[config.mk]
export PLATFORM = ihp-sg13g2
export DESIGN_NAME = rf_wr_arbiter
export DESIGN_NICKNAME = d
export VERILOG_FILES = /design/src/rtl/rf_wr_arbiter.sv
export SDC_FILE = /design/constraint.sdc
export NUM_CORES = 1
export LEC_CHECK = 0
export ABC_AREA = 1
export BUFFER_PORTS_ARGS = -buffer_cell sg13g2_buf_2
export CAP_MARGIN = 20
export CORE_UTILIZATION = 41
export DETAILED_ROUTE_END_ITERATION = 8
export GPL_TIMING_DRIVEN = 0
export PLACE_DENSITY_LB_ADDON = 0.15
export SKIP_LAST_GASP = 1
export SYNTH_ARGS = -nofsm -noshare
export SYNTH_HDL_FRONTEND = slang
export SYNTH_SLANG_ARGS = --single-unit
[constraint.sdc]
create_clock -name clk -period 1.54 [get_ports clk]
set_clock_uncertainty 0.1 [all_clocks]
set_input_delay 0.077 -clock clk [delete_from_list [all_inputs] [get_ports clk]]
set_output_delay 0.077 -clock clk [all_outputs]
set_load 0.02 [all_outputs]
[src/rtl/rf_wr_arbiter.sv]
// rtl/rf_wr_arbiter.sv - register file write-port arbiter with registered output stage
//
// Picks one writeback requester per cycle and registers its address and data
// onto the register file write port. The output stage drains every cycle, so
// it never back-pressures.
//
// Optional feature: define RF_WR_ARB_RR_EN for round-robin arbitration.
// Without it, priority is fixed and requester 0 is highest.
//
// Ports:
//   clk, rst_n     clock and asynchronous active-low reset
//   req_valid      per-requester write request
//   req_addr       5-bit destination per requester; requester i is [5i+4:5i]
//   req_data       DATA_WIDTH write data per requester; requester i is slice i
//   req_ready      one-hot grant, combinational; forced low while in reset
//   rf_wr_en       register file write enable; low for writes to x0
//   rf_addr_wr     register file write address; holds when idle
//   rf_data_wr     register file write data; holds when idle
//   pend_mask      one-hot mask of the register in the output stage
//   wr_count       saturating count of accepted non-x0 writes
module rf_wr_arbiter #(
    parameter int DATA_WIDTH = 32,
    parameter int NUM_REQ    = 3
) (
    input  logic                          clk,
    input  logic                          rst_n,
    input  logic [NUM_REQ-1:0]            req_valid,
    input  logic [NUM_REQ*5-1:0]          req_addr,
    input  logic [NUM_REQ*DATA_WIDTH-1:0] req_data,
    output logic [NUM_REQ-1:0]            req_ready,
    output logic                          rf_wr_en,
    output logic [4:0]                    rf_addr_wr,
    output logic [DATA_WIDTH-1:0]         rf_data_wr,
    output logic [31:0]                   pend_mask,
    output logic [15:0]                   wr_count
);

    // Index of the winning requester this cycle, -1 when nobody is requesting.
    int win;

`ifdef RF_WR_ARB_RR_EN
    localparam int PTR_W = (NUM_REQ > 1) ? $clog2(NUM_REQ) : 1;

    // Pointer names the requester with highest priority this cycle.
    logic [PTR_W-1:0] rr_ptr;

    function automatic int rr_index(input int base, input int offset);
        int s;
        s = base + offset;
        if (s >= NUM_REQ) begin
            s = s - NUM_REQ;
        end
        return s;
    endfunction

    always_comb begin
        win = -1;
        for (int k = 0; k < NUM_REQ; k++) begin
            if (win < 0 && req_valid[rr_index(int'(rr_ptr), k)]) begin
                win = rr_index(int'(rr_ptr), k);
            end
        end
    end

    always_ff @(posedge clk or negedge rst_n) begin
        if (!rst_n) begin
            rr_ptr <= '0;
        end else if (win >= 0) begin
            rr_ptr <= PTR_W'(rr_index(win, 1));
        end
    end
`else
    always_comb begin
        win = -1;
        for (int k = 0; k < NUM_REQ; k++) begin
            if (win < 0 && req_valid[k]) begin
                win = k;
            end
        end
    end
`endif

    logic                  xfer;
    logic [4:0]            sel_addr;
    logic [DATA_WIDTH-1:0] sel_data;

    // Grant and selected payload. Readiness is gated by rst_n so nothing
    // appears accepted while reset is held.
    always_comb begin
        req_ready = '0;
        sel_addr  = '0;
        sel_data  = '0;
        xfer      = rst_n && (win >= 0);
        for (int i = 0; i < NUM_REQ; i++) begin
            if (i == win) begin
                req_ready[i] = rst_n;
                sel_addr     = req_addr[5*i +: 5];
                sel_data     = req_data[DATA_WIDTH*i +: DATA_WIDTH];
            end
        end
    end

    // Output stage. A write to x0 completes the handshake but never reaches
    // the register file and is not counted.
    always_ff @(posedge clk or negedge rst_n) begin
        if (!rst_n) begin
            rf_wr_en   <= 1'b0;
            rf_addr_wr <= '0;
            rf_data_wr <= '0;
            wr_count   <= '0;
        end else begin
            rf_wr_en <= xfer && (sel_addr != 5'd0);
            if (xfer) begin
                rf_addr_wr <= sel_addr;
                rf_data_wr <= sel_data;
                if (sel_addr != 5'd0 && wr_count != 16'hFFFF) begin
                    wr_count <= wr_count + 16'd1;
                end
            end
        end
    end

    // Bit 0 can never be set: rf_wr_en is only high for non-zero addresses.
    always_comb begin
        pend_mask = '0;
        if (rf_wr_en) begin
            pend_mask[rf_addr_wr] = 1'b1;
        end
    end

endmodule

# Yosys cells after proc, flatten, opt, wreduce, memory -nomap -nowiden
# Cells that the tools add are included.
dict set report classes {
  n_addsub 1
  multipliers 0
  div_mod_pow 0
  magnitude_cmp 5
  n_eq_ne 3
  shifts 0
  muxes 15
  bitwise_logic 0
  n_reduce_logical 9
}
# op count
set op_table {}
lappend op_table {{two-way mux 32 bit} 7}
lappend op_table {{< comparator 32 x 1 -> 1 bit (second input constant)} 2}
lappend op_table {{== test 2 x 32 -> 1 bit (first input constant)} 1}
lappend op_table {{== test 3 x 32 -> 1 bit (first input constant)} 1}
lappend op_table {{greater-or-equal comparator 32 x 1 -> 1 bit (second input constant)} 1}
lappend op_table {{zero test 32 bit} 1}
lappend op_table {{adder 16 x 1 -> 16 bit (second input constant)} 1}
lappend op_table {{!= test 16 bit (second input constant)} 1}
lappend op_table {{two-way mux 5 bit} 3}
lappend op_table {{logical AND 1 bit} 6}
lappend op_table {{< comparator 5 x 6 -> 1 bit (second input constant)} 1}
lappend op_table {{demux 1 bit (select 5 bit)} 1}
lappend op_table {{greater-or-equal comparator 5 x 1 -> 1 bit (second input constant)} 1}
lappend op_table {{nonzero test 5 bit} 1}
lappend op_table {{two-way mux 1 bit} 4}
lappend op_table {{AND reduction 2 bit} 1}
dict set report word_totals {
  ff_bits 54
  latchBits 0
  ram_bits 0
  mem_bits_ro 0
  inputBits 116
  out_inout_bits 89
  wordCells 37
  n_memories 0
}

# Logic depth before layout (Yosys ltp)
# Gate-level depths: netlist of run 1.
dict set report depth {
  depth_word 14
  depth_mapped 12
  ltp_nobuf 11
}

# Least setup slack after synthesis of run 1
# OpenSTA, ideal clock, no wires.
dict set report synth_path {
  path_kind {register to register}
  start {register wr_count[0]}
  end {register wr_count[0]}
  setup_time_ns 0.118
  t_arrival_ns 1.575
  t_required_ns 1.322
  setup_slack_ns -0.253
  path_stages_with_launch 13
  synth_period_minus_slack_ns 1.793
  cell_sequence {dfrbpq_1 > nand2_2 > nor3_2 > nand4_1 > nor3_2 > nand3_1 > nor3_2 > nand3_1 > buf_4 > nand2_2 > buf_8 > nand2_1 > nand2_1}
}
dict set report synth_via {
  elab_chain_len 3
  word_cells_on_any_way 4
  cone_classes {1 x add/sub; 1 x eq/ne; 2 x reduce/logical}
}
# element line
set synth_lines {}
lappend synth_lines {{start: declaration} 35} ;# output logic [15:0] wr_count
lappend synth_lines {{start signal: assignment} 117} ;# wr_count <= wr_count + 16'd1;
lappend synth_lines {{parallel branches: the longest is 3 deep, another holds adder 16 x 1 -> 16 bit} --}
# Several ways; the timed one is not identified.
# A chain may end at the register's enable or synchronous reset.

# Worst setup path in the final report of run 1
dict set report layout_path {
  start {register wr_count[1]}
  end {register wr_count[3]}
}
# Same word-level chain as after synthesis.

==> results of run 1 <==
-- layer usage --
| layer | wire length [um] | GRT usage |
|---|---|---|
| Metal2 | 9830 | 0.282 |
| Metal3 | 8230 | 0.165 |
| Metal4 | 734 | 0.00216 |
| Metal5 | 0 | 0 |
-- where the power goes --
| part | switching, mW | internal (mW) |
|---|---|---|
| Clock | 0.304 | 0.256 |
| Sequential | 0.0771 | 2.10 |
| Combinational | 0.473 | 0.422 |
-- worst max-delay path by stage --
stage                      startpoint           end  cells after the start  slack [ns]
after floorplan           wr_count[0]   wr_count[9]                     12       -0.19
after global placement    wr_count[0]   wr_count[0]                     12       -0.38
after detailed placement  wr_count[0]  wr_count[12]                     13       -0.66
after CTS                 wr_count[1]   wr_count[0]                     13       -0.15
after global routing      wr_count[1]  wr_count[11]                     13       -0.27
final                     wr_count[1]   wr_count[3]                     17       -0.13
-- synth_stat cells (all sizes together) --
cell type | count | share of area
nand4 | 1 | 0.0019
a21oi | 37 | 0.060
nor3 | 5 | 0.012
a22oi | 37 | 0.072
a221oi | 4 | 0.010
inv | 28 | 0.027
nand3 | 31 | 0.050
xnor2 | 4 | 0.010
nor2 | 43 | 0.056
nand2 | 68 | 0.090
a21o | 28 | 0.063
dfrbpq | 54 | 0.47
xor2 | 3 | 0.0078
nor2b | 10 | 0.016
buf | 27 | 0.040
o21ai | 7 | 0.011
-- layout by cell type (no fill, tap or decap), types with 4 or more instances in the layout --
cell type      count
nor2_1            41
a21o_1            28
dfrbpq_2           4
nand2_1           54
a221oi_1           4
dlygate4sd3_1     36
buf_1             80
buf_2            209
dfrbpq_1          50
buf_4             12
a21oi_1           37
nand3_1           31
xnor2_1            4
nor3_2             4
o21ai_1            7
a22oi_1           37
nand2_2           14
nor2b_1            9
inv_1             29
-- metrics by stage --
stage | setup TNS, ns | util | std cells
6_report | -1.62 | 0.665 | 702
5_1_grt | -4.09 | 0.665 | 702
4_1_cts | -2.13 | 0.659 | 703
3_5_place_dp | -15.27 | 0.581 | 621
3_3_place_gp | -16.06 | 0.565 | 591
2_1_floorplan | -2.46 | - | 387
-- final cells by class --
type / instances / area [um^2] / share of cell area
clock inverter: 2 / 10.9 / 0.00124
sequential: 54 / 2650 / 0.302
inverter: 28 / 154 / 0.0175
buffer: 27 / 227 / 0.0258
timing repair buffer: 299 / 2940 / 0.334
multi-input combinational: 278 / 2640 / 0.301
clock buffer: 14 / 167 / 0.0190
-- worst max-delay path, stage by stage (launching register included) --
cell      delay [ns]
dfrbpq_2        0.20
nand2_2         0.06
buf_1           0.07
buf_1           0.07
buf_1           0.07
buf_1           0.07
buf_1           0.07
buf_1           0.07
buf_1           0.07
buf_1           0.06
buf_1           0.06
buf_1           0.07
buf_1           0.07
buf_1           0.09
o21ai_1         0.11
nor2b_2         0.12
nand3_1         0.07
nand2_1         0.05
-- logic make-up (layout without fill, tap and decap cells) --
kind of cell    count (synthesis)  count (layout)
buf+inv                        55             370
flops                          54              54
compound gates                113             113
xor+xnor                        7               7
simple gates                  158             158
-- flip-flops by register name, summed over array words and instances (netlist names) --
name,count
rf_addr_wr,5
rf_data_wr,32
rf_wr_en,1
wr_count,16
-- repair_timing --
| action | CTS | global route |
|---|---|---|
| setup buffers | 36 | 2 |
| hold buffers | 34 | 2 |
| setup endpoints to repair | 30 | 38 |
| gates resized for setup | 12 | 18 |
| endpoints found under the hold margin | 26 | 2 |
| pin swaps | 9 | 11 |
==> metrics.md, run 1 <==
| Metric | Value |
|---|---|
| Status | finished with violations |
| Failing checks | negative setup slack |
| GPL Wtd Cong | slightly above 0.6 |
| Net Count, Synth | about 500 |
| MaxCap Viol Count | 0 |
| Area grow syn2layout | 56.6% |
| Power density cells | about 410 mW/mm^2 |
| Clock Latency Late Sink | 0.23 ns |
| Via count | 3941 |
| Hold Violations, Final | 0 |
| DRT antenna net count | 0 |
| Post-synthesis mux area share | 0 |
| Starting density of the core | 0.424 |
| Drc violations | 0 |
| Wire per inst | 26.8 um |
| Bufs on Longest Clock Path | 2 |
| WS Path Type | reg2reg |
| XOR/XNOR Fraction of Synth Area | 0.0181 |
| Drt first pass iters | 4 |
| Seq/Total Area, Yosys | 0.472 |
| HP Start | req_data[82] |
| Peak Freq | roughly 600 MHz |
| CTS tree | built |
| CP required | 1.55 ns |
| Worst Tran Pin Value | ~0.23 ns |
| Synthesized area | 0.00561 mm^2 |
| DR iter-0 viols | approximately 230 |
| # nets final | just over 800 |
| Worst hold endpoint | rf_data_wr[18] |
| Fillers | ~700 |
| Simple-Gate Fraction of Synth Area | 0.226 |
| Fin crit period | around 1.7 ns |
| Global-route wire length before repair | about 28 mm |
| Port bufs | just over 200 |
| Setup violators final | 16 |
| I/O pin cnt | ~210 |
| Die area | 0.0231 mm^2 |
| Worst Hold Depth | 4 |
| Pins Over Slew Limit | 0 |
| Clock-pin slew on the worst setup and hold paths | roughly 0.050 ns |
| Share of cells above drive strength 1 | 0.356 |
| Vias in the first global route | 4032 |
| HPWL after DPL | between 10 and 15 mm |
| Worst-path maximum fanout | 2 |
| H-tree levels | 3 |
| Area after DPL | ~0.0077 mm^2 |
| DRT Wirelength | approximately 19 mm |
| Final setup margin | -0.126 ns |
| Initial antenna violation count | 0 |
| R2r setup slk | -0.13 ns |
| Setup WS pre-CTS | -0.659 ns |
| Final period utilization | 1.08 |
| Critical Path AT | roughly 1.7 ns |
| GR Overflow Total | 0 |
| # rows | 30 |
| Cell area after layout | roughly 0.0088 mm^2 |
| Post-Synthesis Cells | 387 |
| Inserted Clock Buffers | 9 |
| Critical R2R Capture | wr_count[3] |
| Pins over their fanout limit | 0 |
| Core Region | around 0.013 mm^2 |
| Netlist cell types | 21 |
| Root Buffer | buf_4 |
| Setup crit end kind | register |
| CP startpoint kind | register |
| Overall power | approximately 3.6 mW |
| Largest vdd supply drop | just over 0.01 V |
| Total Routing Usage GR | 0.109 |
| Die Width | 152 um |
| Vias per cell | between 5 and 6 |
| Slew Limit Headroom | 0.908 |
| Worst hold slack | between 0.01 and 0.015 ns |
| Ant. Diodes | 0 |
| Worst hold path type | in2reg |
| Unrepaired setup endpoints after global routing | true |
| Clock tree sinks | between 50 and 60 |
| Average size of a mapped cell | 14.5 um^2 |
| R2r worst-path depth | 17 |
| Main combinational cell family by area after synthesis | simple AND/OR/NAND/NOR gates |
| Compound-gate portion of the synthesized area | 0.216 |
| Syn. warnings | 1 |
| Largest net degree at the start of global routing | 11 |
| Tap cells | 0 |
| Crit Reg-Reg Startpoint | wr_count[1] |
| Cell leakage power | approximately 340 nW |
| Yosys reg bits | 54 |
| Die H | about 150 um |
No activity file was read; power rests on OpenSTA's default activity.
==> run 2: changes to the inputs <==
--- a/config.mk
+++ b/config.mk
@@ -6,7 +6,7 @@
 export NUM_CORES = 1
 export LEC_CHECK = 0
 export ABC_AREA = 1
-export BUFFER_PORTS_ARGS = -buffer_cell sg13g2_buf_2
+export BUFFER_PORTS_ARGS = -buffer_cell sg13g2_buf_4
 export CAP_MARGIN = 20
 export CORE_UTILIZATION = 41
 export DETAILED_ROUTE_END_ITERATION = 8
==> metrics.md, run 2 (synthesis results as in run 1) <==
| Metric | Value |
|---|---|
| Status | finished with violations (unchanged) |
| Failing checks | negative setup slack (unchanged) |
| Clock tree sinks | 54 (unchanged) |
| Area after DPL | 0.00881 mm^2 (was 0.00769 mm^2) |
| Die Width | 152 um (unchanged) |
| Peak Freq | 602 MHz (was 600 MHz) |
| Max reg flops | 32 (unchanged) |
| Core Region | 0.0132 mm^2 (unchanged) |
| Initial antenna violation count | 0 (unchanged) |
| Layout Utilization | 0.750 (was 0.665) |
| Vias per cell | 5.66 (was 5.61) |
| CP startpoint kind | register (unchanged) |
| Worst hold path type | in2reg (unchanged) |
| MaxCap Viol Count | 0 (unchanged) |
| Bufs on Longest Clock Path | 2 (unchanged) |
| Pins over their fanout limit | 0 (unchanged) |
| CTS tree | built (unchanged) |
| DR iter-0 viols | 158 (was 229) |
| Cell leakage power | 299 nW (was 337 nW) |
| CP delay by family, top | buffers and inverters (unchanged) |
| Largest net degree at the start of global routing | 9 (was 11) |
| Final period utilization | 1.08 (about the same) |
| Vias in the first global route | 4135 (was 4032) |
| Worst-path cell chain | nand2_2 -> buf_1 -> buf_1 -> buf_1 -> buf_1 -> buf_1 -> buf_1 -> buf_1 -> buf_1 -> buf_1 -> buf_1 -> buf_1 -> buf_1 -> o21ai_1 -> nor2b_2 -> nand3_1 -> nand2_1 (unchanged) |
| Worst path max stage delay | 0.20 ns (about the same) |
| Die H | 152 um (unchanged) |
| Hold Violations, Final | 0 (unchanged) |
| Largest vdd supply drop | 0.00576 V (was 0.0103 V) |
| Cell area after layout | 0.00992 mm^2 (was 0.00879 mm^2) |
| Clock-pin slew on the worst setup and hold paths | 0.05 ns (about the same) |
| Setup crit end kind | register (unchanged) |
| Drc violations | 0 (unchanged) |
| DRT Wirelength | 20.0 mm (was 18.8 mm) |
| Ant. Diodes | 0 (unchanged) |
| Commonest non-fill, non-tap cell in the layout | buf_4 (was buf_2) |
| Drt first pass iters | 4 (unchanged) |
| # rows | 30 (unchanged) |
| CP required | 1.56 ns (was 1.55 ns) |
| DRT antenna net count | 0 (unchanged) |
| Wire per inst | 28.4 um (was 26.8 um) |
| I/O pin cnt | 205 (unchanged) |
| Total Routing Usage GR | 0.116 (was 0.109) |
| Worst Tran Pin Value | 0.260 ns (was 0.230 ns) |
| Unrepaired setup endpoints after global routing | true (unchanged) |
| Root Buffer | buf_4 (unchanged) |
| Port bufs | 204 (unchanged) |
| Via count | 3998 (was 3941) |
| WS Path Type | reg2reg (unchanged) |
| HPWL after DPL | 15.4 mm (was 14.5 mm) |
| Pins Over Slew Limit | 0 (unchanged) |
| Area grow syn2layout | 76.7% (was 56.6%) |
| GR Overflow Total | 0 (unchanged) |
| Most common cell on crit path | buf_1 (unchanged) |
| Final setup margin | -0.120 ns (was -0.126 ns) |
| Starting density of the core | 0.424 (unchanged) |
| Clock Latency Late Sink | 0.24 ns (was 0.23 ns) |
| Setup violators final | 16 (unchanged) |
| Crit-path slowest cell | dfrbpq_2 (unchanged) |
| Fin crit period | 1.66 ns (was 1.67 ns) |
| Inserted Clock Buffers | 9 (unchanged) |
| Biggest regs | rf_data_wr (32), wr_count (16), rf_addr_wr (5) (unchanged) |
| Die area | 0.0231 mm^2 (unchanged) |
| GPL Wtd Cong | 0.610 (was 0.617) |
| Most frequent cells in the layout | buf_4, buf_1, nand2_1 (was buf_2, buf_1, nand2_1) |
| Slew Limit Headroom | 0.896 (was 0.908) |
| Top reg by flops | rf_data_wr (unchanged) |
| Worst-path maximum fanout | 2 (unchanged) |
| Critical Path AT | 1.68 ns (was 1.67 ns) |
| Global-route wire length before repair | 30.1 mm (was 28.4 mm) |
| Power density cells | 386 mW/mm^2 (was 414 mW/mm^2) |
| # nets final | 817 (was 813) |
| Worst Path Buf+Inv | 12 (unchanged) |
| Share of cells above drive strength 1 | 0.353 (was 0.356) |
| Tap cells | 0 (unchanged) |
| H-tree levels | 3 (unchanged) |
-- run 2: changes by cell type in the layout (fill, tap and decap cells not counted) --
cell	previous run	this run
nor2_1	41	42
nand2_1	54	55
buf_4	12	216
inv_1	29	28
nand2_2	14	13
inv_2	1	2
nor2_2	2	1
dlygate4sd3_1	36	35
buf_1	80	85
buf_2	209	5
-- run 2: per-stage QoR --
stage	TNS (ns)	cells	setup WS (ns)	power [mW]	hold slack [ns]
global route	-3.32	706	-0.229	3.98	0.000433
global placement	-5.74	591	-0.380	3.06	0.155
floorplan	-2.46	387	-0.194	2.58	0.0740
CTS	-2.35	705	-0.169	3.80	0.00256
finish	-1.07	706	-0.120	3.83	0.00913
detailed placement	-16.44	622	-0.741	3.11	0.154
-- run 2: worst register-to-register path, delay by kind of cell, from the launching register on --
kind                   cells  stage delay (ns)
and+or+nand+nor            4             0.29
AOI/OAI and AO/OA          1             0.09
buffers and inverters     12             0.85
DFF                        1             0.20
-- run 2: where the power goes --
group | total [mW] | switching [mW] | internal (mW)
sequential | 2.19 | 0.0900 | 2.10
combinational | 1.06 | 0.488 | 0.571
clock | 0.575 | 0.319 | 0.256
-- run 2: area by class of cell --
cell class	instances	area (um^2)
multi-input combinational	278	2630
fill	603	3310
inverter	28	156
sequential	54	2650
timing repair buffer	303	4070
clock inverter	2	10.9
clock buffer	14	167
buffer	27	227
-- run 2: worst paths after layout --
kind	startpoint	to	slack (ns)	depth (start not counted)
min in group asynchronous	rst_n	rf_data_wr[30]	0.07	2
min	req_data[79]	rf_data_wr[15]	0.009	4
max reg2reg	wr_count[1]	wr_count[3]	-0.12	17
max	wr_count[1]	wr_count[3]	-0.12	17
max in group asynchronous	rst_n	wr_count[10]	0.79	3
min reg2reg	rf_data_wr[14]	rf_data_wr[14]	0.20	2
-- run 2: what timing repair did --
action,4_1_cts,5_1_grt
endpoints found under the setup margin,30,38
hold buffers,32,3
gates cloned,0,0
resized for setup,17,10
setup buffers,40,5
pin swaps,11,8
endpoints found under the hold margin,24,3
-- run 2: layer usage --
metal | part of all wire | routed length, um | global-route usage | up-vias
Metal2 | 0.51 | 10300 | 0.301 | 1846
Metal4 | 0.047 | 952 | 0.00648 | 4
Metal5 | 0.0034 | 68 | 0 | -
Metal1 | - | - | - | 2002
Metal3 | 0.43 | 8720 | 0.174 | 146
==> run 3: changes to the inputs <==
--- a/config.mk
+++ b/config.mk
@@ -8,10 +8,12 @@
 export ABC_AREA = 1
 export BUFFER_PORTS_ARGS = -buffer_cell sg13g2_buf_4
 export CAP_MARGIN = 20
+export CORE_MARGIN = 20
 export CORE_UTILIZATION = 41
 export DETAILED_ROUTE_END_ITERATION = 8
 export GPL_TIMING_DRIVEN = 0
 export PLACE_DENSITY_LB_ADDON = 0.15
+export SETUP_SLACK_MARGIN = 0.1
 export SKIP_LAST_GASP = 1
 export SYNTH_ARGS = -nofsm -noshare
 export SYNTH_HDL_FRONTEND = slang
==> metrics.md, run 3 (synthesis results as in run 1) <==
| Metric | Value |
|---|---|
| Hold Violations, Final | 0 (unchanged) |
| Top reg by flops | rf_data_wr (unchanged) |
| Clock-pin slew on the worst setup and hold paths | 0.05 ns (about the same) |
| Sw Ratio | 0.232 (was 0.234) |
| Failing checks | negative setup slack (unchanged) |
| CTS tree | built (unchanged) |
| Most common cell on crit path | buf_1 (unchanged) |
| Max reg flops | 32 (unchanged) |
| Die area | 0.0246 mm^2 (was 0.0231 mm^2) |
| Biggest regs | rf_data_wr (32), wr_count (16), rf_addr_wr (5) (unchanged) |
| Critical Path AT | 2.09 ns (was 1.68 ns) |
| Clk pwr share | 0.151 (was 0.150) |
| Bufs on Longest Clock Path | 2 (unchanged) |
| Drt first pass iters | 4 (unchanged) |
| Global-route wire length before repair | 30.0 mm (was 30.1 mm) |
| Worst path max stage delay | 0.21 ns (was 0.20 ns) |
| Status | finished with violations (unchanged) |
| HPWL after DPL | 16.1 mm (was 15.4 mm) |
| Vias per cell | 5.56 (was 5.66) |
| CP required | 1.55 ns (was 1.56 ns) |
| # nets final | 822 (was 817) |
| Power density cells | 380 mW/mm^2 (was 386 mW/mm^2) |
| Initial antenna violation count | 0 (unchanged) |
| Inserted Clock Buffers | 9 (unchanged) |
| Vias in the first global route | 4063 (was 4135) |
| Worst hold path type | in2reg (unchanged) |
| DR iter-0 viols | 195 (was 158) |
| Setup violators final | 16 (unchanged) |
| Most frequent cells in the layout | buf_4, buf_1, dfrbpq_1 (was buf_4, buf_1, nand2_1) |
| GPL Wtd Cong | 0.615 (was 0.610) |
| Largest net degree at the start of global routing | 9 (unchanged) |
| Fin crit period | 2.07 ns (was 1.66 ns) |
| Unrepaired setup endpoints after global routing | true (unchanged) |
| GR Overflow Total | 0 (unchanged) |
| Total Routing Usage GR | 0.111 (was 0.116) |
| Setup_tns | -5.12 ns (was -1.07 ns) |
| WS Path Type | reg2reg (unchanged) |
| Pins over their fanout limit | 0 (unchanged) |
| Wire per inst | 29.0 um (was 28.4 um) |
| Cell leakage power | 301 nW (was 299 nW) |
| Cell area after layout | 0.00991 mm^2 (was 0.00992 mm^2) |
| I/O pin cnt | 205 (unchanged) |
| Worst Path Buf+Inv | 13 (was 12) |
| # rows | 30 (unchanged) |
| Peak Freq | 482 MHz (was 602 MHz) |
| MaxCap Viol Count | 0 (unchanged) |
| Int Power | 2.89 mW (was 2.93 mW) |
| Ant. Diodes | 0 (unchanged) |
| Core Region | 0.0132 mm^2 (unchanged) |
| Area grow syn2layout | 76.6% (was 76.7%) |
| Area after DPL | 0.00881 mm^2 (about the same) |
| Final period utilization | 1.35 (was 1.08) |
| Pins Over Slew Limit | 0 (unchanged) |
| Worst-path cell chain | nand2_2 -> nor3_2 -> nand4_1 -> buf_1 -> buf_1 -> buf_1 -> buf_1 -> buf_1 -> buf_1 -> buf_1 -> buf_1 -> buf_1 -> buf_1 -> buf_1 -> buf_1 -> buf_2 -> o21ai_1 -> nor2b_2 -> nand3_1 -> nand2_1 (was nand2_2 -> buf_1 -> buf_1 -> buf_1 -> buf_1 -> buf_1 -> buf_1 -> buf_1 -> buf_1 -> buf_1 -> buf_1 -> buf_1 -> buf_1 -> o21ai_1 -> nor2b_2 -> nand3_1 -> nand2_1) |
| P_sw | 0.875 mW (was 0.897 mW) |
| Root Buffer | buf_4 (unchanged) |
| Power share of the sequential group | 0.583 (was 0.573) |
| Via count | 3953 (was 3998) |
| Port bufs | 204 (unchanged) |
| Die H | 157 um (was 152 um) |
| CP delay by family, top | buffers and inverters (unchanged) |
| Comb power frac | 0.266 (was 0.277) |
| DRT antenna net count | 0 (unchanged) |
| H-tree levels | 3 (unchanged) |
| Tap cells | 0 (unchanged) |
| Die Width | 157 um (was 152 um) |
| Overall power | 3.77 mW (was 3.83 mW) |
| Final setup margin | -0.533 ns (was -0.120 ns) |
| Clock Latency Late Sink | 0.23 ns (was 0.24 ns) |
| Drc violations | 0 (unchanged) |
| Worst-path maximum fanout | 2 (unchanged) |
| DRT Wirelength | 20.6 mm (was 20.0 mm) |
| Slew Limit Headroom | 0.905 (was 0.896) |
| Crit-path slowest cell | dfrbpq_2 (unchanged) |
| CP startpoint kind | register (unchanged) |
| Largest vdd supply drop | 0.00586 V (was 0.00576 V) |
| Setup crit end kind | register (unchanged) |
| Clock tree sinks | 54 (unchanged) |
| Starting density of the core | 0.424 (unchanged) |
| Share of cells above drive strength 1 | 0.366 (was 0.353) |
| Commonest non-fill, non-tap cell in the layout | buf_4 (unchanged) |
| Worst Tran Pin Value | 0.237 ns (was 0.260 ns) |
[run 3: cell count changes in the layout (fill, tap and decap cells not counted), sizes merged]
cell,change
buf,+17
dlygate4sd3,-12
[run 3: worst min-delay path: stages]
cell	delay, ns
buf_4	0.06
nand2_1	0.03
a21oi_1	0.06
a21o_1	0.08
[run 3: repair_timing]
action,4_1_cts,5_1_grt
endpoints found under the hold margin,14,1
endpoints found under the setup margin,42,44
pin swaps,20,13
gates resized for setup,21,21
hold buffers,22,1
setup buffers,44,5
[run 3: layout make-up]
cell class	count	area (um^2)
inverter	28	152
fill	609	3310
clock inverter	2	10.9
multi-input combinational	278	2650
sequential	54	2650
clock buffer	14	167
buffer	27	227
timing repair buffer	308	4050
[run 3: metrics by stage]
| step | std cells | hold WS (ns) | util | setup WS [ns] |
|---|---|---|---|---|
| after global routing | 711 | 0.000791 | 0.749 | -0.625 |
| after global placement | 591 | 0.153 | 0.649 | -0.394 |
| final | 711 | 0.00860 | 0.749 | -0.533 |
| after floorplan | 387 | 0.0740 | - | -0.194 |
| after CTS | 705 | 0.000753 | 0.740 | -0.337 |
| after detailed placement | 623 | 0.160 | 0.666 | -0.680 |
[run 3: path summary, 6_finish.rpt]
kind / depth (start not counted) / from / slack (ns) / to
min in group asynchronous: 3 / rst_n / 0.20 / rf_data_wr[18]
hold reg to reg: 2 / rf_data_wr[26] / 0.21 / rf_data_wr[26]
setup reg to reg: 20 / wr_count[1] / -0.53 / wr_count[8]
hold / removal: 4 / req_data[94] / 0.009 / rf_data_wr[30]
max in group asynchronous: 3 / rst_n / 0.97 / rf_addr_wr[2]
setup / recovery: 20 / wr_count[1] / -0.53 / wr_count[8]
[run 3: per-layer routing]
layer | vias up | wire length, um | GRT usage | share of wire
Metal3 | 131 | 8790 | 0.164 | 0.43
Metal2 | 1810 | 10900 | 0.298 | 0.53
Metal4 | 0 | 950 | 0 | 0.046
Metal1 | 2012 | - | - | -
Metal5 | - | 0 | 0 | 0
[run 3: power groups by stage]
stage / sequential [mW] / combinational [mW] / clock [mW]
finish: 2.20 / 1.00 / 0.568
detailed placement: 2.23 / 0.889 / 0
floorplan: 2.30 / 0.273 / 0
global placement: 2.22 / 0.851 / 0
global route: 2.21 / 1.07 / 0.625
CTS: 2.19 / 0.979 / 0.581
